$ cat src/rtl/fma_operand_loader.sv
// Serial-to-parallel operand front end for the fma datapath: two MSB-first bit
// streams are framed into WIDTH-bit words and handed over with valid/ready.
module fma_operand_loader #(
    parameter int WIDTH = 8
) (
    input  logic             clk,
    input  logic             reset,
    input  logic             enable,
    input  logic             frame_start,
    input  logic             ser_a,
    input  logic             ser_b,
    input  logic             clr_err,
    output logic [WIDTH-1:0] ina,
    output logic [WIDTH-1:0] inb,
    output logic             op_valid,
    input  logic             op_ready,
    output logic             busy,
    output logic             frame_err,
    output logic [1:0]       dbg_state
);

    // Handshake: ina/inb are offered while op_valid is high; a pair is consumed
    // on every cycle where op_valid && op_ready, and ina/inb stay stable until then.

    localparam int CW = $clog2(WIDTH + 1);
    localparam logic [CW-1:0] LAST_CNT = CW'(WIDTH - 1);
    localparam logic [CW-1:0] FULL_CNT = CW'(WIDTH);
    localparam logic [CW-1:0] ONE_CNT  = CW'(1);

    typedef enum logic [1:0] {
        IDLE  = 2'd0,
        SHIFT = 2'd1,
        HOLD  = 2'd2
    } state_t;

    state_t           state;
    state_t           state_n;
    logic [WIDTH-1:0] sa;
    logic [WIDTH-1:0] sb;
    logic [WIDTH-1:0] sa_n;
    logic [WIDTH-1:0] sb_n;
    logic [WIDTH-1:0] sa_shift;
    logic [WIDTH-1:0] sb_shift;
    logic [WIDTH-1:0] ina_n;
    logic [WIDTH-1:0] inb_n;
    logic [CW-1:0]    cnt;
    logic [CW-1:0]    cnt_n;
    logic             op_valid_n;
    logic             err_set;
    logic             frame_err_n;
    logic             slot_free;
    logic             last_bit;

    assign sa_shift  = {sa[WIDTH-2:0], ser_a};
    assign sb_shift  = {sb[WIDTH-2:0], ser_b};
    assign slot_free = !op_valid || op_ready;
    assign last_bit  = (cnt == LAST_CNT);

    always_ff @(posedge clk) begin
        if (reset) begin
            state     <= IDLE;
            sa        <= '0;
            sb        <= '0;
            cnt       <= '0;
            ina       <= '0;
            inb       <= '0;
            op_valid  <= 1'b0;
            frame_err <= 1'b0;
        end else begin
            state     <= state_n;
            sa        <= sa_n;
            sb        <= sb_n;
            cnt       <= cnt_n;
            ina       <= ina_n;
            inb       <= inb_n;
            op_valid  <= op_valid_n;
            frame_err <= frame_err_n;
        end
    end

    always_comb begin
        state_n    = state;
        sa_n       = sa;
        sb_n       = sb;
        cnt_n      = cnt;
        ina_n      = ina;
        inb_n      = inb;
        op_valid_n = op_valid && !op_ready;
        err_set    = 1'b0;

        case (state)
            IDLE: begin
                if (enable && frame_start) begin
                    sa_n    = sa_shift;
                    sb_n    = sb_shift;
                    cnt_n   = ONE_CNT;
                    state_n = SHIFT;
                end
            end
            SHIFT: begin
                if (enable) begin
                    if (frame_start && (cnt < FULL_CNT)) begin
                        // Restart: the current bit is the MSB of a fresh frame.
                        sa_n    = sa_shift;
                        sb_n    = sb_shift;
                        cnt_n   = ONE_CNT;
                        err_set = 1'b1;
                    end else if (last_bit) begin
                        if (slot_free) begin
                            ina_n      = sa_shift;
                            inb_n      = sb_shift;
                            op_valid_n = 1'b1;
                            cnt_n      = '0;
                            state_n    = IDLE;
                        end else begin
                            sa_n    = sa_shift;
                            sb_n    = sb_shift;
                            cnt_n   = cnt + ONE_CNT;
                            state_n = HOLD;
                        end
                    end else begin
                        sa_n  = sa_shift;
                        sb_n  = sb_shift;
                        cnt_n = cnt + ONE_CNT;
                    end
                end
            end
            HOLD: begin
                // A held pair plus a full output register: any new frame is an overrun.
                if (enable && frame_start) begin
                    err_set = 1'b1;
                end
                if (op_ready) begin
                    ina_n      = sa;
                    inb_n      = sb;
                    op_valid_n = 1'b1;
                    cnt_n      = '0;
                    state_n    = IDLE;
                end
            end
            default: begin
                state_n = IDLE;
            end
        endcase

        if (err_set) begin
            frame_err_n = 1'b1;
        end else if (clr_err) begin
            frame_err_n = 1'b0;
        end else begin
            frame_err_n = frame_err;
        end
    end

    assign busy      = (state != IDLE);
    assign dbg_state = state;

endmodule

$ cat config.mk
export PLATFORM = asap7
export DESIGN_NAME = fma_operand_loader
export DESIGN_NICKNAME = d
export VERILOG_FILES = /design/src/rtl/fma_operand_loader.sv
export SDC_FILE = /design/constraint.sdc
export NUM_CORES = 1
export LEC_CHECK = 0
export BUFFER_PORTS_ARGS = -buffer_cell BUFx2_ASAP7_75t_R
export CAP_MARGIN = 20
export CORE_MARGIN = 1
export CORE_UTILIZATION = 55
export CORNER = TC
export DETAILED_ROUTE_END_ITERATION = 7
export GPL_ROUTABILITY_DRIVEN = 0
export PLACE_DENSITY = 0.76
export SLEW_MARGIN = 15
export SYNTH_ARGS = -nofsm -noshare
export SYNTH_HDL_FRONTEND = slang
export SYNTH_SLANG_ARGS = --single-unit
$ cat constraint.sdc
# times in ps, capacitances in fF
create_clock -name clk -period 455 [get_ports clk]
set_input_delay 68.25 -clock clk [delete_from_list [all_inputs] [get_ports clk]]
set_output_delay 68.25 -clock clk [all_outputs]
set_load 1 [all_outputs]
==> results of run 1 <==
layout by cell type, fill, tap and decap left out:
cell type / count
AND2x2: 5
AND3x1: 19
AND4x1: 1
AO21x1: 18
AO221x1: 1
AO32x1: 2
AOI21x1: 3
BUFx10: 1
BUFx2: 34
BUFx3: 2
DFFHQNx1: 40
INVx1: 27
INVx2: 1
INVx3: 1
NAND2x1: 13
NAND2x2: 8
NOR2x1: 7
NOR2x2: 1
NOR3x1: 1
OA211x2: 4
OA21x2: 7
OAI21x1: 18
OR2x2: 16
OR3x1: 24
OR3x2: 5
OR4x1: 14
OR5x1: 4
power by group:
| part | switching, W | internal, W | leakage [nW] |
|---|---|---|---|
| combinational | 0.0000142 | 0.00000669 | 23.9 |
| sequential | 0.00000150 | 0.000105 | 8.78 |
| clock | 0.0000339 | 0.0000234 | 0.793 |
cells by family after synthesis:
logic type             Yosys count
DFF                             40
and+or+nand+nor                118
buffers and inverters           47
AOI/OAI and AO/OA               53
critical path, stage by stage, from the launching register on:
cell and delay, ps:
DFFHQNx1 77, INVx1 31, BUFx3 40, NAND2x1 55
OA21x2 60, NOR2x2 55, OAI21x1 28
worst max-delay path by stage:
stage	end	slack (ps)	depth (start not counted)
after CTS	ina[4]$_SDFFE_PP0P_	89	6
after global routing	ina[4]$_SDFFE_PP0P_	69	6
after detailed placement	ina[4]$_SDFFE_PP0P_	97	6
after global placement	ina[5]$_SDFFE_PP0P_	100	6
after floorplan	sa[1]$_SDFFE_PP0P_	153	7
final	ina[4]$_SDFFE_PP0P_	86	6
layer usage:
layer  up-vias  part of all wire [%]  wire length [um]  global-route usage, %
M1         916                     -                 -                      -
M6           0                     0                 0                      0
M3         121                    44               222                   13.0
M4          20                    11                54                   2.46
M2        1138                    41               205                   17.3
M7           -                     0                 0                      0
M5           0                   3.0                15                   2.19
area by class of cell:
cell class | instances | area share (%)
Tap cell | 54 | 4.59
Clock buffer | 7 | 1.87
Inverter | 28 | 3.61
Clock inverter | 1 | 0.212
Timing Repair Buffer | 30 | 6.46
Sequential cell | 40 | 34.0
Multi-Input combinational cell | 171 | 49.3
state kept, by name, summed over array words and instances, names as in the netlist:
name	count
sb	8
inb	8
dbg_state	2
cnt	4
op_valid	1
sa	8
ina	8
frame_err	1
metrics by stage:
step | utilization [%] | hold slack, ps | instance area [um^2] | total power, W
detailed placement | 61.0 | 64.9 | 33.6 | 0.000132
floorplan | - | 62.4 | 31.7 | 0.000132
CTS | 62.3 | 41.3 | 34.3 | 0.000186
global placement | 61.0 | 63.9 | 33.6 | 0.000132
global route | 62.3 | 41.0 | 34.3 | 0.000189
finish | 62.3 | 42.6 | 34.3 | 0.000185
==> flow_summary_export.csv, run 1 <==
group,metric,value,unit
yosys,netlist_area,31.7,um^2
detailed_routing,drtAntennaViolNets,0,
yosys,synth_nets,266,
cells_and_area,area_delta_synth_final,8.33,%
clock_network,cts-root-buf,"BUFx2",
hold_path,hold_start,"ser_b",
floorplan,die_y,9.59,um
yosys,yosysMostFrequentCell,"DFFHQNx1",
clock_network,cts_tree,"done",
timing,finalWorstSetupSlack,85.9,ps
setup_path,cp-startpoint,"dbg_state[1]$_SDFFE_PP0P_",
setup_path,ff2ff_path_depth,6,
detailed_routing,num_vias,2195,
floorplan,dieArea,91.9,um^2
setup_path,arrival,407,ps
timing,slew_headroom,29.6,%
timing,fin_skew,6.19,ps
hold_path,hold_path.class,"in2reg",
setup_path,end_kind,"register",
place,dp.cells,323,
yosys,synth.area.top_cells,"DFFHQNx1, OAI21x1, OR3x1",
clock_network,numCtsBuffers,5,
cells_and_area,fillers,318,
flow_run,drv_cap,0,
yosys,synth_seq_area_share,36.8,%
global_route,overflow,0,
global_route,grt_pass1_vias,1959,
setup_path,startpoint_type,"register",
yosys,ys_ff_latch,40,
yosys,yosysTopAreaCellShare,36.8,%
cells_and_area,drive_gt1_share,30.7,%
setup_path,r2r_end,"ina[4]$_SDFFE_PP0P_",
detailed_routing,drt_iter0_drc,30,
timing,hold_viol_final,0,
cells_and_area,multiInputGateArea,16.9,um^2
setup_path,cp_max_fo,18,
timing,period_share,81.1,%
yosys,yosys.area_share.simple,35.8,%
setup_path,required,492,ps
cells_and_area,final-seq-area,11.7,um^2
global_route,grt_max_degree,64,
yosys,yosysWarnings,1,
cells_and_area,final_net_count,284,
detailed_routing,wirelength,499,um
timing,finalMaxSlewViolations,0,
timing,fmax,2710,MHz
cells_and_area,antenna_cells,0,
yosys,synthXorXnorAreaFrac,0,%
place,dpl.hpwl,357,um
detailed_routing,viasPerCell,6.63,
floorplan,fp.coreArea,55.1,um^2
status,status,"completed",
clock_network,ctsHtreeMaxLevel,2,
clock_network,hold_buffers,0,
hold_path,whs_endpoint,"sb[0]$_SDFFE_PP0P_",
pwr,ir_drop,1.16,mV
yosys,synth_common_cells,"DFFHQNx1, INVx1, OR3x1",
timing,rsz0062_at_grt,"false",
clock_network,clock-sinks,40,
clock_network,clockBufferDepth,2,
cells_and_area,final_cell_count_no_fill,331,
yosys,ys_types,29,
floorplan,num_io_pins,29,
hold_path,whs_path_depth,3,
detailed_routing,firstDrtPassIters,4,
yosys,synth-main-ff-cell,"DFFHQNx1",
yosys,synth_top_area_cell,"DFFHQNx1",
clock_network,cts.reportedPaths.clkPinSlew,39,ps
yosys,synth_cells,258,
detailed_routing,drc,0,
timing,setup_violations,0,
yosys,async_reset_ff_share,0,%
yosys,synth_compound_area_share,17.6,%
clock_network,cts_setup_buffers,0,
place,numPortBuffers,28,
setup_path,timing.rr.start,"dbg_state[1]$_SDFFE_PP0P_",
timing,period_needed,369,ps
global_route,grt_pass1_wl,847,um
pwr,cellLeakagePower,33.5,nW
timing,tns,0,ps
setup_path,critical_path_class,"reg2reg",
global_route,grtUsageTotal,7.12,%
floorplan,rows,27,
floorplan,start_util,57.5,%
yosys,synth_comb_area_leader,"simple AND/OR/NAND/NOR gates",
yosys,syn_avg_cell_area,0.123,um^2
setup_path,rrSetupSlack,86,ps
floorplan,die_x,9.59,um
place,place_ws,96.9,ps
pwr,powerDensity,5390,nW/um^2
detailed_routing,avgRoutedWirePerCell,1.51,um
clock_network,postCtsResizedCells,0,
yosys,synth-adder-area-share,0,%
timing,worstMarginPinSlew,225,ps
clock_network,clk_latency,55,ps
Note: power is estimated with default switching activity, not from simulation.
==> run 2, diff against run 1 <==
--- a/config.mk
+++ b/config.mk
@@ -5,6 +5,7 @@
 export SDC_FILE = /design/constraint.sdc
 export NUM_CORES = 1
 export LEC_CHECK = 0
+export ABC_AREA = 1
 export BUFFER_PORTS_ARGS = -buffer_cell BUFx2_ASAP7_75t_R
 export CAP_MARGIN = 20
 export CORE_MARGIN = 1
==> constraint.sdc (replaced) <==
# times in ps, capacitances in fF
create_clock -name clk -period 360 [get_ports clk]
set_input_delay 54 -clock clk [delete_from_list [all_inputs] [get_ports clk]]
set_output_delay 54 -clock clk [all_outputs]
set_load 1 [all_outputs]
==> flow_summary_export.csv, run 2 <==
group,metric,value,unit
yosys,synth_top_area_cell,"DFFHQNx1",
setup_path,timing.rr.start,"dbg_state[0]$_SDFFE_PP0P_",
yosys,synth.area.top_cells,"DFFHQNx1, OAI21x1, NAND3x1",
yosys,synth_cells,297,
floorplan,start_util,56.4,%
status,status,"completed",
cells_and_area,fillers,379,
setup_path,cp_max_fo,32,
cells_and_area,finalInstanceArea,40.3,um^2
detailed_routing,viasPerCell,5.98,
yosys,yosysWarnings,1,
setup_path,ff2ff_path_depth,8,
timing,worstMarginPinSlew,122,ps
detailed_routing,wl_m4,29,um
cells_and_area,drive_gt1_share,26.3,%
timing,fin_skew,5.21,ps
global_route,grtUsageTotal,7.16,%
timing,fmax,3100,MHz
clock_network,cts_setup_buffers,0,
yosys,synth_nets,305,
floorplan,die_x,10.3,um
global_route,overflow,0,
detailed_routing,drt_iter0_drc,27,
clock_network,ctsHtreeMaxLevel,2,
clock_network,clk_latency,56,ps
cells_and_area,area_delta_synth_final,7.47,%
clock_network,postCtsResizedCells,0,
setup_path,critical_path_class,"reg2reg",
clock_network,numCtsBuffers,5,
pwr,ir_drop,2.26,mV
timing,period_share,89.7,%
timing,rsz0062_at_grt,"false",
pwr,cellLeakagePower,33.5,nW
place,place_ws,49.9,ps
yosys,yosysMostFrequentCell,"OAI21x1",
hold_path,whs_path_depth,3,
timing,hold_viol_final,0,
detailed_routing,drt-m2-wl,233,um
floorplan,rows,30,
pwr,powerDensity,7680,nW/um^2
detailed_routing,wirelength,544,um
global_route,grt_pass1_wl,962,um
timing,tns,0,ps
cells_and_area,mostFrequentLayoutCells,"OAI21x1, DFFHQNx1, INVx1, BUFx2",
floorplan,fp.coreArea,66.5,um^2
timing,slew_headroom,61.9,%
yosys,ys_ff_latch,40,
detailed_routing,drtAntennaViolNets,0,
clock_network,cts.reportedPaths.clkPinSlew,40,ps
hold_path,hold_start,"ser_a",
timing,finalWorstSetupSlack,37.2,ps
cells_and_area,antenna_cells,0,
yosys,async_reset_ff_share,0,%
detailed_routing,dr_wl_m3,262,um
setup_path,end_kind,"register",
flow_run,drv_cap,0,
place,numPortBuffers,28,
setup_path,rrSetupSlack,37,ps
yosys,netlist_area,37.5,um^2
setup_path,arrival,365,ps
floorplan,num_io_pins,29,
yosys,synth-main-ff-cell,"DFFHQNx1",
floorplan,dieArea,105,um^2
timing,setup_violations,0,
floorplan,die_y,10.3,um
clock_network,clock-sinks,40,
detailed_routing,avgRoutedWirePerCell,1.43,um
setup_path,required,402,ps
yosys,ys_types,25,
cells_and_area,multiInputGateArea,21.3,um^2
setup_path,r2r_end,"sa[6]$_SDFFE_PP0P_",
setup_path,startpoint_type,"register",
cells_and_area,final_net_count,327,
clock_network,cts-root-buf,"BUFx2",
yosys,synth_seq_area_share,31.1,%
clock_network,hold_buffers,0,
clock_network,clockBufferDepth,2,
detailed_routing,firstDrtPassIters,2,
detailed_routing,drc,0,
detailed_routing,num_vias,2272,
clock_network,cts_tree,"done",
yosys,yosysTopAreaCellShare,31.1,%
place,dpl.hpwl,402,um
timing,period_needed,323,ps
cells_and_area,layout_commonest_cell,"OAI21x1",
hold_path,hold_path.class,"in2reg",
global_route,grt_max_degree,34,
yosys,syn_avg_cell_area,0.126,um^2
place,place_area,39.6,um^2
hold_path,whs_endpoint,"sa[0]$_SDFFE_PP0P_",
timing,finalMaxSlewViolations,0,
yosys,synth_common_cells,"OAI21x1, DFFHQNx1, INVx1",
global_route,grt_pass1_vias,2240,
cells_and_area,final-seq-area,11.7,um^2
run 2: worst max-delay path by stage:
stage,startpoint,end
floorplan,dbg_state[0]$_SDFFE_PP0P_,dbg_state[0]$_SDFFE_PP0P_
global placement,dbg_state[0]$_SDFFE_PP0P_,sb[3]$_SDFFE_PP0P_
detailed placement,dbg_state[0]$_SDFFE_PP0P_,sb[4]$_SDFFE_PP0P_
CTS,dbg_state[0]$_SDFFE_PP0P_,sa[4]$_SDFFE_PP0P_
global route,dbg_state[0]$_SDFFE_PP0P_,inb[6]$_SDFFE_PP0P_
finish,dbg_state[0]$_SDFFE_PP0P_,sa[6]$_SDFFE_PP0P_
run 2: cell type report:
class | instances | share of cell area (%)
multi-input combinational | 192 | 52.9
sequential | 40 | 29.0
inverter | 48 | 6.19
timing repair buffer | 32 | 5.94
tap | 60 | 4.34
clock buffer | 6 | 1.19
clock inverter | 2 | 0.434
run 2: layer usage:
layer  up-vias  global-route usage [%]  share of wire (%)
M7           -                       0                  0
M6           0                       0                  0
M5           0                    2.07                3.3
M4          21                    2.19                5.3
M3          69                    14.2                 48
M2        1198                    16.4                 43
M1         984                       -                  -
run 2: cells by family (layout without fill, tap and decap cells):
family          after synthesis  after routing  synth area share (%)
buf+inv                      65             88                  12.0
simple gates                103            103                  29.3
flops                        40             40                  31.1
xor+xnor                      1              1                 0.428
compound gates               88             88                  27.2
run 2: where the power goes:
part           internal, W  total [W]  switching (W)  leakage, nW
Clock            0.0000222  0.0000694      0.0000472        0.682
Combinational    0.0000289  0.0000904      0.0000615         23.9
Sequential        0.000141   0.000150     0.00000816         8.88
run 2: worst max-delay path: stages, from the launching register on:
cell	delay [ps]
DFFHQNx1	101
INVx8	20
NAND2x2	25
NOR2x2	26
NAND2x1	18
OAI21x1	11
BUFx3	42
AND2x2	40
NOR2x1	11
run 2: per-stage QoR:
| stage | hold WS, ps | power [W] | std cells | utilization (%) |
|---|---|---|---|---|
| floorplan | 61.5 | 0.000244 | 297 | - |
| global placement | 62.2 | 0.000246 | 372 | 59.6 |
| detailed placement | 62.8 | 0.000247 | 372 | 59.6 |
| CTS | 14.8 | 0.000311 | 380 | 60.6 |
| global route | 13.0 | 0.000320 | 380 | 60.6 |
| finish | 16.3 | 0.000309 | 380 | 60.6 |
==> run 3, diff against run 2 <==
--- a/config.mk
+++ b/config.mk
@@ -13,7 +13,7 @@
 export CORNER = TC
 export DETAILED_ROUTE_END_ITERATION = 7
 export GPL_ROUTABILITY_DRIVEN = 0
-export PLACE_DENSITY = 0.76
+export PLACE_DENSITY = 0.87
 export SLEW_MARGIN = 15
 export SYNTH_ARGS = -nofsm -noshare
 export SYNTH_HDL_FRONTEND = slang
==> flow_summary_export.csv, run 3 (synthesis results as in run 2) <==
group,metric,value,unit
status,status,"completed",
clock_network,postCtsResizedCells,0,
detailed_routing,dr_wl_m3,301,um
clock_network,cts.reportedPaths.clkPinSlew,38,ps
detailed_routing,num_vias,2339,
cells_and_area,layout_commonest_cell,"OAI21x1",
clock_network,clockBufferDepth,2,
setup_path,timing.rr.start,"dbg_state[0]$_SDFFE_PP0P_",
detailed_routing,firstDrtPassIters,3,
floorplan,die_y,10.3,um
cells_and_area,multiInputGateArea,21.3,um^2
timing,fmax,3270,MHz
timing,setup_violations,0,
setup_path,startpoint_type,"register",
global_route,overflow,0,
timing,finalMaxSlewViolations,0,
cells_and_area,fillers,349,
clock_network,numCtsBuffers,5,
detailed_routing,drc,0,
setup_path,required,401,ps
detailed_routing,viasPerCell,6.14,
place,dpl.hpwl,432,um
clock_network,clock-sinks,40,
timing,fin_skew,5.42,ps
timing,worstMarginPinSlew,123,ps
cells_and_area,mostFrequentLayoutCells,"OAI21x1, DFFHQNx1, INVx1, BUFx2",
cells_and_area,drive_gt1_share,26.5,%
cells_and_area,antenna_cells,0,
clock_network,cts-root-buf,"BUFx2",
detailed_routing,drtAntennaViolNets,0,
global_route,grt_max_degree,34,
cells_and_area,final-seq-area,11.7,um^2
floorplan,fp.coreArea,66.5,um^2
floorplan,num_io_pins,29,
timing,hold_viol_final,0,
global_route,grt_pass1_wl,966,um
pwr,ir_drop,1.91,mV
detailed_routing,drt_iter0_drc,24,
clock_network,clk_latency,55,ps
place,numPortBuffers,28,
timing,tns,0,ps
setup_path,arrival,346,ps
detailed_routing,wirelength,564,um
global_route,grt_pass1_vias,2297,
timing,rsz0062_at_grt,"false",
hold_path,hold_path.class,"in2reg",
timing,period_needed,305,ps
clock_network,hold_buffers,0,
setup_path,end_kind,"register",
clock_network,ctsHtreeMaxLevel,2,
clock_network,cts_setup_buffers,0,
cells_and_area,fin_util,60.9,%
pwr,cellLeakagePower,34.0,nW
detailed_routing,wl_m4,42,um
clock_network,cts_tree,"done",
detailed_routing,drt-m2-wl,202,um
floorplan,start_util,56.4,%
flow_run,drv_cap,0,
hold_path,hold_start,"ser_a",
cells_and_area,area_delta_synth_final,8.05,%
floorplan,dieArea,105,um^2
detailed_routing,avgRoutedWirePerCell,1.48,um
timing,slew_headroom,61.5,%
pwr,total_power,0.000310,W
setup_path,cp-startpoint,"dbg_state[0]$_SDFFE_PP0P_",
setup_path,cp_max_fo,32,
setup_path,critical_path_class,"reg2reg",
timing,whs,18.7,ps
pwr,powerDensity,7670,nW/um^2
global_route,grtUsageTotal,7.25,%
cells_and_area,final_net_count,328,
floorplan,rows,30,
timing,period_share,84.8,%
floorplan,die_x,10.3,um
==> run 3: area by class of cell <==
cell class                 instances  area share (%)
multi-input combinational        192            52.6
sequential                        40            28.8
timing repair buffer              33            6.41
inverter                          48            6.16
tap                               60            4.32
clock buffer                       7            1.48
clock inverter                     1           0.180
==> run 3: worst max-delay path, cell delays in order, from the launching register on <==
cell	delay, ps
DFFHQNx1	101
INVx8	20
NAND2x2	26
NOR2x2	26
NAND2x1	18
OAI21x1	13
BUFx6f	29
AND2x2	34
NOR2x1	11
==> run 3: layer usage <==
metal  GRT usage (%)  share of wire, %  vias up
M7                 0                 0        -
M6                 0                 0        0
M5              2.07               3.2        0
M4              2.51               7.4       22
M3              16.4                53       82
M2              13.9                36     1249
M1                 -                 -      986
==> run 3: through the flow <==
stage	setup slack, ps	instance area [um^2]	std cells
final	54.5	40.5	381
after floorplan	107	37.5	297
after detailed placement	65.8	39.8	373
after CTS	59.6	40.5	381
after global placement	71.8	39.8	373
after global routing	48.6	40.5	381
==> run 3: path summary, 6_finish.rpt <==
| path | cells past startpoint | slack, ps | end |
|---|---|---|---|
| max | 8 | 55 | sb[2]$_SDFFE_PP0P_ |
| min | 3 | 19 | sa[0]$_SDFFE_PP0P_ |
| max reg2reg | 8 | 55 | sb[2]$_SDFFE_PP0P_ |
| min reg2reg | 3 | 62 | inb[7]$_SDFFE_PP0P_ |
==> run 3: report_power, final <==
group          internal, W  total [W]  switching (W)
sequential        0.000142   0.000150     0.00000815
clock            0.0000254  0.0000693      0.0000439
combinational    0.0000295  0.0000915      0.0000619
total             0.000196   0.000310       0.000114
